==> config.mk <==
export PLATFORM = ihp-sg13g2
export DESIGN_NAME = boot_loader
export DESIGN_NICKNAME = d
export VERILOG_FILES = /design/src/rtl/cpu_pkg.sv /design/src/rtl/boot_word_asm.sv /design/src/rtl/boot_loader.sv
export SDC_FILE = /design/constraint.sdc
export NUM_CORES = 1
export LEC_CHECK = 0
export BUFFER_PORTS_ARGS = -buffer_cell sg13g2_buf_1
export CORE_MARGIN = 17
export CORE_UTILIZATION = 27
export DETAILED_ROUTE_END_ITERATION = 7
export GPL_TIMING_DRIVEN = 0
export SKIP_LAST_GASP = 1
export SYNTH_ARGS = -nofsm -noshare
export SYNTH_HDL_FRONTEND = slang
export SYNTH_SLANG_ARGS = --single-unit
==> constraint.sdc <==
create_clock -name clock -period 1.82 [get_ports clock]
set_clock_uncertainty 0.2 [all_clocks]
set_input_delay 0.091 -clock clock [delete_from_list [all_inputs] [get_ports clock]]
set_output_delay 0.091 -clock clock [all_outputs]
set_load 0.005 [all_outputs]
==> src/rtl/cpu_pkg.sv <==
// Shared types for the CPU slice: boot loader state encoding and frame constants.
package cpu_pkg;

   typedef enum logic [2:0] {
      HDR_HI,
      HDR_LO,
      DATA,
      WRITE,
      CHK,
      DONE,
      ERR
   } boot_state_t;

   localparam int BOOT_HDR_BYTES  = 2;
   localparam int BOOT_WORD_BYTES = 4;

endpackage

==> src/rtl/boot_word_asm.sv <==
// Big-endian word assembler: shifts payload bytes in MSB first, counts bytes
// per word and keeps the running XOR checksum of every payload byte.
module boot_word_asm
   import cpu_pkg::*;
(
   input  logic        clock,
   input  logic        reset,
   input  logic        clear,
   input  logic        shift_en,
   input  logic [7:0]  byte_in,
   output logic [31:0] word_next,
   output logic [7:0]  csum,
   output logic        word_full
);

   localparam logic [1:0] LAST_BYTE = 2'(BOOT_WORD_BYTES - 1);

   logic [23:0] shreg;
   logic [1:0]  byte_idx;

   // The completed word is exposed combinationally so it can be captured on
   // the same edge that accepts the final byte.
   assign word_next = {shreg, byte_in};
   assign word_full = shift_en && (byte_idx == LAST_BYTE);

   always_ff @(posedge clock or negedge reset) begin
      if (!reset) begin
         shreg    <= '0;
         byte_idx <= '0;
         csum     <= '0;
      end else if (clear) begin
         shreg    <= '0;
         byte_idx <= '0;
         csum     <= '0;
      end else if (shift_en) begin
         shreg    <= word_next[23:0];
         byte_idx <= byte_idx + 2'd1;
         csum     <= csum ^ byte_in;
      end
   end

endmodule

==> src/rtl/boot_loader.sv <==
// Byte-stream program loader: header, payload words into memory, XOR checksum,
// then releases the CPU. Define BOOT_TIMEOUT_EN to abort on idle streams.
module boot_loader
   import cpu_pkg::*;
#(
   parameter logic [31:0] ADDR_BASE      = 32'h0000_0000,
   parameter int          MAX_WORDS      = 256,
   parameter int          TIMEOUT_CYCLES = 1024
) (
   input  logic        clock,
   input  logic        reset,
   input  logic        byte_valid,
   input  logic [7:0]  byte_data,
   output logic        byte_ready,
   output logic [31:0] mem_addr,
   output logic [31:0] mem_wdata,
   output logic        mem_wr,
   output logic        cpu_run,
   output logic        done,
   output logic        error,
   output logic [15:0] word_cnt
);

   localparam logic [16:0] MAX_N  = 17'(MAX_WORDS);
   localparam logic [15:0] TO_LIM = 16'(TIMEOUT_CYCLES - 1);

   boot_state_t state, state_d;

   logic [7:0]  hdr_hi;
   logic [15:0] n_words;
   logic [15:0] n_in;
   logic        xfer;
   logic        recv;
   logic        timeout;
   logic [31:0] word_next;
   logic [7:0]  csum;
   logic        word_full;

   assign recv = (state == HDR_HI) || (state == HDR_LO) ||
                 (state == DATA)   || (state == CHK);
   assign xfer = byte_valid && byte_ready;
   assign n_in = {hdr_hi, byte_data};

   boot_word_asm u_asm (
      .clock     (clock),
      .reset     (reset),
      .clear     (state == HDR_HI),
      .shift_en  (xfer && (state == DATA)),
      .byte_in   (byte_data),
      .word_next (word_next),
      .csum      (csum),
      .word_full (word_full)
   );

`ifdef BOOT_TIMEOUT_EN
   // HDR_HI is excluded so an idle link simply waits for a frame to start.
   logic [15:0] idle_cnt;
   logic        idle_run;

   assign idle_run = (state == HDR_LO) || (state == DATA) || (state == CHK);
   assign timeout  = idle_run && !xfer && (idle_cnt == TO_LIM);

   always_ff @(posedge clock or negedge reset) begin
      if (!reset)
         idle_cnt <= '0;
      else if (!idle_run || xfer)
         idle_cnt <= '0;
      else
         idle_cnt <= idle_cnt + 16'd1;
   end
`else
   logic unused_timeout;
   assign timeout        = 1'b0;
   assign unused_timeout = ^TO_LIM;
`endif

   always_ff @(posedge clock or negedge reset) begin
      if (!reset)
         state <= HDR_HI;
      else
         state <= state_d;
   end

   always_comb begin
      state_d = state;
      case (state)
         HDR_HI: if (xfer) state_d = HDR_LO;
         HDR_LO: begin
            if (xfer) begin
               if ({1'b0, n_in} > MAX_N)
                  state_d = ERR;
               else if (n_in == 16'd0)
                  state_d = CHK;
               else
                  state_d = DATA;
            end
         end
         DATA:   if (word_full) state_d = WRITE;
         WRITE:  state_d = ((word_cnt + 16'd1) == n_words) ? CHK : DATA;
         CHK: begin
            if (xfer)
               state_d = (byte_data == csum) ? DONE : ERR;
         end
         DONE:    state_d = DONE;
         ERR:     state_d = ERR;
         default: state_d = HDR_HI;
      endcase
      if (timeout)
         state_d = ERR;
   end

   // byte_ready is gated by reset so every output reads 0 while reset is held.
   always_comb begin
      byte_ready = reset && recv;
      mem_wr     = (state == WRITE);
      done       = (state == DONE);
      error      = (state == ERR);
      cpu_run    = (state == DONE);
   end

   // Address and data are captured with the final byte so they are stable for
   // the whole WRITE cycle and hold afterwards.
   always_ff @(posedge clock or negedge reset) begin
      if (!reset) begin
         hdr_hi    <= '0;
         n_words   <= '0;
         word_cnt  <= '0;
         mem_addr  <= '0;
         mem_wdata <= '0;
      end else begin
         if (state == HDR_HI && xfer)
            hdr_hi <= byte_data;
         if (state == HDR_LO && xfer)
            n_words <= n_in;
         if (word_full) begin
            mem_addr  <= ADDR_BASE + {14'd0, word_cnt, 2'b00};
            mem_wdata <= word_next;
         end
         if (state == WRITE)
            word_cnt <= word_cnt + 16'd1;
      end
   end

endmodule

==> flow_summary.ini, run 1 <==
[outcome]
status = finished, violations left
failed_checks = fanout limit

[grt]
antenna_found_initial = 0
track_usage_pct = 5.41
grt_pass1_vias = 4406
grt_max_degree = 17
grt_pass1_wl_um = 32800
grt-ovfl-total = 0

[sta]
tightest_slew_ns = 0.432
fmax_ghz = 0.567
hold_viol = 0
fin_setup_tns_ns = 0
drv_fanout = 1
layout_min_cycle_time_ns = 1.76
worst_slack_ns = 0.0551
drv_slew = 0
maxSlewHeadroom_pct = 82.8
rsz0062_at_grt = yes
period_share_pct = 97.0
setup_viol = 0

[synth]
yosysTopAreaCell = dfrbpq_1
yosys.area_share.simple_pct = 11.6
ys.flop_type = dfrbpq_1
synth_comb_area_leader = multiplexers
ys_top_cells_by_area = dfrbpq_1, mux2_1, xnor2_1
synth_area_per_cell_um2 = 20.7
post_synth_inst_count = 515
yosys_warnings = 1
yosysSeqAreaShare_pct = 57.3
synth_top_area_share_pct = 57.3
synth_area_um2 = 10700
ys_types = 34
synth_xor_area_share_pct = 6.25
synthMuxAreaShare_pct = 12.6
synth_seq_cells = 125
synth_compound_area_share_pct = 4.82

[worst_setup_path]
r2r_end = state[1]
reg2reg_depth = 10
r2r_setup_slack_ns = 0.06
crit_path_end_kind = flip-flop
crit_arrival_ns = 1.81
worst-setup-path-type = flip-flop to flip-flop
r2r-start = word_cnt[6]
path_max_fanout = 6
start_kind = flip-flop
cp.required_ns = 1.86

[drt]
drtPass1Iterations = 4
wl_metal3_um = 9930
drc = 0
route.vias.total = 4201
wl_um = 21900
ant_nets = 0
viasPerCell = 5.84
drt_iter0_drc = 201
wire_per_inst_um = 30.5
wl_metal2_um = 11500
wl_metal4_um = 428

[pwr]
p_leak_nw = 1690
design_power_total_mw = 9.65
power_density_nw_per_um2 = 716
vdd_drop_max_mv = 6.54

[cts]
root_buffer = buf_8
cts_tree = built
cts_made_buffers = 49
clk_latency_ns = 0.38
cts.clk_slew.worst_paths_ns = 0.03
clkSinkCount = 125
clockBufferDepth = 3
cts.htree.levels = 5

[cells_and_area]
antenna_cells = 0
stdcell_count = 719
nets = 729
area_delta_synth_final_pct = 26.2
finish.instance_area_um2 = 13500
drive_gt1_share_pct = 14.0

[placement]
place_ws_ns = -0.682
port_buffers = 71
gp_congestion = 0.495
dpl.hpwl_um = 16100
dp.cells = 643
place_area_um2 = 11600

[die]
die_area_um2 = 54200
rows = 52
die_x_um = 233
core_um2 = 39000
nWellTaps = 0
initial_core_util_pct = 27.4
die_height_um = 233
num_io_pins = 96

[run]
cap_violations = 0

[min_path]
min_path_type = primary input to async pin
-- state kept, by name, indices dropped and copies added, names as in the netlist --
signal,count
u_asm.byte_idx,2
word_cnt,16
state,3
u_asm.shreg,24
hdr_hi,8
n_words,16
mem_addr,16
u_asm.csum,8
mem_wdata,32
-- report_power, final --
group / total (mW) / internal (mW) / switching (mW)
Combinational: 1.12 / 0.557 / 0.565
Sequential: 4.90 / 4.63 / 0.273
Clock: 3.63 / 2.60 / 1.02
Total: 9.65 / 7.79 / 1.86
-- stage by stage --
| stage | util [%] | hold slack, ns |
|---|---|---|
| floorplan | - | -0.0120 |
| global placement | 29.0 | 0.0778 |
| detailed placement | 29.8 | 0.0839 |
| CTS | 34.3 | 0.0367 |
| global route | 34.6 | 0.0683 |
| finish | 34.6 | 0.0201 |
-- metal layers --
| metal | global-route usage, % | up-vias | share of wire [%] |
|---|---|---|---|
| Metal4 | 0 | 4 | 2.0 |
| Metal5 | 0 | - | 0.059 |
| Metal2 | 13.2 | 1898 | 53 |
| Metal3 | 8.86 | 66 | 45 |
| Metal1 | - | 2233 | - |
-- layout by cell type (no fill, tap or decap), types with 2 or more instances in the layout --
cell	Yosys	final
buf_2	9	17
buf_1	38	150
a22oi_1	6	6
mux2_1	73	73
nand3_1	19	19
o21ai_1	33	33
a21o_1	9	9
and3_1	4	4
dlygate4sd3_1	0	11
nor2_1	26	24
or2_1	4	4
buf_16	1	16
nor2b_1	6	6
nand2_1	29	29
dfrbpq_2	0	7
dfrbpq_1	125	118
nor4_1	6	6
a21oi_1	4	3
nor3_1	14	13
buf_8	11	46
nor3_2	1	2
nand4_1	13	13
buf_4	1	6
inv_1	20	23
nand3b_1	2	2
tielo	1	16
xnor2_1	29	29
xor2_1	17	17
nor2_2	0	2
and2_1	7	7
-- synthesized netlist by cell type, types with 2 or more instances --
cell type	count
mux2_1	73
and2_1	7
nor4_1	6
xnor2_1	29
buf_1	38
inv_1	20
nor3_1	14
nand4_1	13
nor2b_1	6
a21oi_1	4
xor2_1	17
nor2_1	26
nand3_1	19
a21o_1	9
or2_1	4
buf_8	11
nand2_1	29
a22oi_1	6
o21ai_1	33
and3_1	4
dfrbpq_1	125
nand3b_1	2
buf_2	9
-- critical path, cell delays in order, from the launching register on --
cell,delay (ns)
dfrbpq_2,0.20
buf_8,0.08
nand4_1,0.12
buf_4,0.12
nor3_2,0.13
mux2_1,0.19
o21ai_1,0.05
and4_1,0.17
nand4_1,0.13
buf_2,0.12
a21o_1,0.12
-- worst max path at each step --
stage                     slack [ns]        start           end
after floorplan                 0.14  word_cnt[6]      state[1]
after detailed placement       -0.68        reset  mem_addr[15]
final                           0.06  word_cnt[6]      state[1]
after global placement         -2.91        reset   mem_addr[8]
after global routing           -0.07  word_cnt[6]      state[1]
after CTS                      0.006  word_cnt[8]      state[1]
-- layout make-up --
type,count,area (um^2)
flip-flops and latches,125,6140
tie cells,16,116
repair buffers,138,1180
clock buffers,49,1500
inverters,20,109
plain buffers,59,639
clock inverters,3,16.3
multi-input cells,309,3780
fillers,2460,25500
-- logic make-up (layout without fill, tap and decap cells) --
| logic type | Yosys count | after routing |
|---|---|---|
| compound gates | 52 | 52 |
| buf+inv | 80 | 269 |
| flops | 125 | 125 |
| mux | 74 | 74 |
| simple gates | 137 | 137 |
| other cells | 1 | 16 |
| xor+xnor | 46 | 46 |
-- timing repair --
item                       in CTS  in global routing
hold buffers                    9                  2
gates resized for setup        12                 17
setup endpoints to repair      57                 35
hold endpoints to repair       43                  6
pin swaps                       5                 10
setup buffers                   5                 10
No activity file was read; power rests on OpenSTA's default activity.
==> run 2, diff against run 1 <==
--- a/config.mk
+++ b/config.mk
@@ -13,4 +13,5 @@
 export SKIP_LAST_GASP = 1
 export SYNTH_ARGS = -nofsm -noshare
 export SYNTH_HDL_FRONTEND = slang
+export SYNTH_HIERARCHICAL = 1
 export SYNTH_SLANG_ARGS = --single-unit
==> flow_summary.ini, run 2 <==
[worst_setup_path]
start_kind = flip-flop
crit_top_cell = buf_8
crit_path_end_kind = flip-flop
cp.required_ns = 1.86
worst-setup-path-type = flip-flop to flip-flop
worst_path_largest_cell_delay_ns = 0.21
path_cells = buf_8, nand2_2, nor3_2, buf_8, buf_8, and3_2, buf_1, buf_2, mux2_1
path_max_fanout = 8
slowest_stage = dfrbpq_2
crit_arrival_ns = 1.78

[synth]
ys_types = 32
ys_top_cells_by_count = dfrbpq_1, mux2_1, buf_1
synth_top_area_share_pct = 55.4
ys.flop_type = dfrbpq_1
yosysTopAreaCell = dfrbpq_1
yosys_warnings = 4
synth_area_per_cell_um2 = 20.3
post_synth_inst_count = 544
yosysSeqAreaShare_pct = 55.4
ys_top_cells_by_area = dfrbpq_1, mux2_1, xnor2_1
synth.most_common_cell = dfrbpq_1
synth_seq_cells = 125
synth_area_um2 = 11100

[cells_and_area]
final_cell_mix = buf_1, dfrbpq_1, mux2_1, buf_8, nand2_1
layout_commonest_cell = buf_1
reg_top3 = mem_wdata: 32 flops, u_asm/shreg: 24 flops
post-route-util_pct = 34.6
area_delta_synth_final_pct = 26.5
largest_reg_flops = 32
regMostFlops = mem_wdata
antenna_cells = 0
drive_gt1_share_pct = 14.9
fillers = 2536
nets = 755

[sta]
maxSlewHeadroom_pct = 89.5
period_share_pct = 95.6
setup_viol = 0
fmax_ghz = 0.575
worst_slack_ns = 0.0801
drv_fanout = 1
drv_slew = 0
rsz0062_at_grt = yes
hold_viol = 0
tightest_slew_ns = 0.263
layout_min_cycle_time_ns = 1.74

[drt]
ant_nets = 0
drt_iter0_drc = 145
wl_um = 22700
drc = 0
route.vias.total = 4364
drtPass1Iterations = 5
viasPerCell = 5.86
wire_per_inst_um = 30.4

[pwr]
clkPwrFrac_pct = 34.4
power_density_nw_per_um2 = 761
swShare_pct = 20.8
vdd_drop_max_mv = 11.7
p_comb_share_pct = 16.9
p_int_mw = 8.42
p_leak_nw = 1760
power.switching_mw = 2.22
power_frac_seq_pct = 48.8

[die]
die_x_um = 236
initial_core_util_pct = 27.3
rows = 53
num_io_pins = 96
die_height_um = 236
die_area_um2 = 55900
core_um2 = 40500
nWellTaps = 0

[placement]
place_ws_ns = -1.40
dpl.hpwl_um = 16800
port_buffers = 79
gp_congestion = 0.489

[outcome]
failed_checks = fanout limit
status = finished, violations left

[cts]
cts_tree = built
cts_made_buffers = 49
clkSinkCount = 125
clockBufferDepth = 3
clk_latency_ns = 0.37
cts.clk_slew.worst_paths_ns = 0.02
root_buffer = buf_8
cts.htree.levels = 5

[grt]
grt_pass1_wl_um = 34300
grt-ovfl-total = 0
track_usage_pct = 5.42
grt_max_degree = 17
grt_pass1_vias = 4804
antenna_found_initial = 0

[run]
cap_violations = 0

[min_path]
min_path_type = primary input to async pin
## run 2: cell types whose count changed after synthesis, moves of 5 or more
cell and delta:
nand2_2 +7, a22oi_1 -6, nor3_1 -5, nor2b_1 +8, xor2_1 -8, nand2_1 +7, a21oi_1 +28, buf_4 +8
inv_1 -13, a21o_1 -7, mux2_1 +11, nand2b_1 +29, nand3_1 -14, o21ai_1 -16
## run 2: cell type report
type / count / area [um^2] / share of cell area, %
sequential: 125 / 6130 / 43.8
multi-input combinational: 347 / 4210 / 30.1
clock buffer: 49 / 1500 / 10.7
timing repair buffer: 140 / 1240 / 8.86
buffer: 58 / 729 / 5.21
tie: 16 / 116 / 0.830
inverter: 7 / 43.5 / 0.311
clock inverter: 3 / 16.3 / 0.117
## run 2: cell families (layout without fill, tap and decap cells)
kind of cell / Yosys count / after routing / share of synthesized area, %
flip-flops: 125 / 125 / 55.4
multiplexers: 84 / 84 / 13.8
AO/OA/AOI/OAI: 54 / 54 / 4.64
other: 1 / 16 / 0.0656
AND/OR/NAND/NOR: 170 / 170 / 14.1
XOR/XNOR: 39 / 39 / 5.12
buffers and inverters: 71 / 257 / 6.91
## run 2: timing repair
item | 4_1_cts | 5_1_grt
hold buffers | 12 | 0
endpoints found under the setup margin | 74 | 12
setup buffers | 3 | 4
gates resized for setup | 32 | 13
endpoints found under the hold margin | 54 | 0
pin swaps | 3 | 7
## run 2: through the flow
step	hold WS (ns)	power [mW]	setup TNS, ns	instance area [um^2]	cells
after floorplan	-0.0134	6.34	0	11200	559
after global placement	0.0945	6.85	-526.29	11800	638
after detailed placement	0.0937	6.92	-64.65	12100	681
after CTS	0.0153	10.6	0	13900	741
after global routing	0.0334	11.1	-0.0372	14000	745
final	0.00306	10.6	0	14000	745
## run 2: critical path, delay by kind of cell (launching register included)
kind / cells / cell delay, ns
buffers and inverters: 5 / 0.63
multiplexers: 1 / 0.19
AND/OR/NAND/NOR: 3 / 0.38
flip-flops: 1 / 0.21
## run 2: final timing paths
kind                            startpoint         endpoint  slack [ns]  cells after the start
max                               state[1]    mem_wdata[16]        0.08                      9
min                                  reset      n_words[13]       0.003                      2
max reg2reg                       state[1]    mem_wdata[16]        0.08                      9
min reg2reg                u_asm/shreg[17]  u_asm/shreg[17]        0.10                      2
max in group asynchronous            reset    mem_wdata[11]        0.49                      5
min in group clock         u_asm/shreg[17]  u_asm/shreg[17]        0.10                      2
## run 2: routing by layer
metal	part of all wire, %	vias to the layer above	routed length (um)	global-route usage [%]
Metal1	-	2311	-	-
Metal2	53	2014	11900	12.7
Metal3	47	36	10600	9.32
Metal4	0.65	3	148	0
Metal5	0.13	-	30	0
## run 2: power by group through the flow
stage | registers (mW) | logic, mW | clock network, mW
floorplan | 5.08 | 1.26 | 0
global placement | 5.21 | 1.64 | 0
detailed placement | 5.19 | 1.73 | 0
CTS | 5.19 | 1.76 | 3.69
global route | 5.27 | 1.99 | 3.81
finish | 5.19 | 1.80 | 3.66
==> run 3, diff against run 2 <==
--- a/config.mk
+++ b/config.mk
@@ -6,7 +6,7 @@
 export NUM_CORES = 1
 export LEC_CHECK = 0
 export BUFFER_PORTS_ARGS = -buffer_cell sg13g2_buf_1
-export CORE_MARGIN = 17
+export CORE_MARGIN = 22
 export CORE_UTILIZATION = 27
 export DETAILED_ROUTE_END_ITERATION = 7
 export GPL_TIMING_DRIVEN = 0
==> flow_summary.ini, run 3 (synthesized netlist as in run 2, its figures left out) <==
[drt]
drt_iter0_drc = 123
wire_per_inst_um = 31.3
wl_um = 23300
route.vias.total = 4372
drc = 0
drtPass1Iterations = 4
viasPerCell = 5.87
ant_nets = 0

[cells_and_area]
stdcell_count = 745
reg_top3 = mem_wdata: 32 flops, u_asm/shreg: 24 flops
final_cell_mix = buf_1, dfrbpq_1, mux2_1, buf_8, nand2_1
finish.instance_area_um2 = 13900
layout_commonest_cell = buf_1
antenna_cells = 0
drive_gt1_share_pct = 13.8
area_delta_synth_final_pct = 26.0
fillers = 2505
regMostFlops = mem_wdata
nets = 755
largest_reg_flops = 32

[grt]
grt-ovfl-total = 0
grt_pass1_wl_um = 35200
antenna_found_initial = 0
grt_max_degree = 17
grt_pass1_vias = 4687
track_usage_pct = 5.17

[cts]
clockBufferDepth = 3
clk_latency_ns = 0.37
clkSinkCount = 125
cts_made_buffers = 49
cts.htree.levels = 5
cts.clk_slew.worst_paths_ns = 0.03
cts_tree = built
root_buffer = buf_8

[worst_setup_path]
cp.required_ns = 1.86
crit_arrival_ns = 1.78
path_max_fanout = 8
start_kind = flip-flop
worst-setup-path-type = flip-flop to flip-flop
crit_path_end_kind = flip-flop

[sta]
hold_viol = 0
fmax_ghz = 0.576
layout_min_cycle_time_ns = 1.74
maxSlewHeadroom_pct = 88.9
drv_slew = 0
fin_setup_tns_ns = 0
tightest_slew_ns = 0.277
setup_viol = 0
rsz0062_at_grt = yes
period_share_pct = 95.4
drv_fanout = 1

[die]
rows = 53
initial_core_util_pct = 27.3
num_io_pins = 96
core_um2 = 40500
nWellTaps = 0
die_x_um = 246
die_area_um2 = 60700
die_height_um = 246

[pwr]
design_power_total_mw = 10.6
power_density_nw_per_um2 = 760
p_leak_nw = 1770
vdd_drop_max_mv = 9.45

[placement]
gp_congestion = 0.518
place_area_um2 = 12100
port_buffers = 79
dp.cells = 680
dpl.hpwl_um = 17400

[min_path]
min_path_type = primary input to async pin

[outcome]
failed_checks = fanout limit
status = finished, violations left

[run]
cap_violations = 0
[run 3: final timing paths]
path / from / slack, ns / depth (start not counted) / to
setup / recovery: word_cnt[9] / 0.08 / 9 / state[1]
hold / removal: reset / 0.006 / 2 / word_cnt[14]
setup reg to reg: word_cnt[9] / 0.08 / 9 / state[1]
hold reg to reg: u_asm/shreg[16] / 0.11 / 2 / u_asm/shreg[16]
max in group asynchronous: reset / 0.49 / 5 / mem_wdata[10]
min in group clock: u_asm/shreg[16] / 0.11 / 2 / u_asm/shreg[16]
[run 3: timing repair]
action                                  in CTS  in global routing
setup buffers                                4                  4
pin swaps                                    2                  2
resized for setup                           33                  2
endpoints found under the setup margin      82                 34
hold buffers                                12                  0
endpoints found under the hold margin       56                  0
cloned                                       0                  0
[run 3: where the power goes]
| group | total, mW | internal, mW | switching, mW |
|---|---|---|---|
| registers | 5.17 | 4.81 | 0.362 |
| clock network | 3.64 | 2.61 | 1.04 |
| logic | 1.77 | 0.984 | 0.790 |
[run 3: layout make-up]
class | count | area (um^2) | area share (%)
Clock buffer | 49 | 1500 | 10.8
Multi-Input combinational cell | 347 | 4180 | 30.0
Clock inverter | 3 | 16.3 | 0.117
Timing Repair Buffer | 140 | 1240 | 8.88
Buffer | 58 | 711 | 5.10
Sequential cell | 125 | 6130 | 44.0
Inverter | 7 | 43.5 | 0.312
Tie cell | 16 | 116 | 0.833
[run 3: routing by layer]
layer | track usage, % | wire (um)
Metal2 | 12.1 | 12000
Metal3 | 8.85 | 11100
Metal4 | 0 | 179
Metal5 | 0 | 12
[run 3: critical path: stages (launching register included)]
cell      delay (ns)
dfrbpq_1        0.18
buf_4           0.10
buf_2           0.12
nand4_1         0.20
nor4_2          0.16
buf_2           0.14
nand2_1         0.07
xnor2_1         0.14
nor4_1          0.20
a21oi_1         0.11
[run 3: through the flow]
| step | hold slack (ns) | util (%) | setup WS (ns) |
|---|---|---|---|
| 2_1_floorplan | -0.0134 | - | 0.0407 |
| 3_3_place_gp | 0.0923 | 29.0 | -3.23 |
| 3_5_place_dp | 0.0962 | 29.8 | -1.56 |
| 4_1_cts | 0.0280 | 34.4 | 0.00225 |
| 5_1_grt | 0.0460 | 34.4 | -0.0200 |
| 6_report | 0.00595 | 34.4 | 0.0844 |
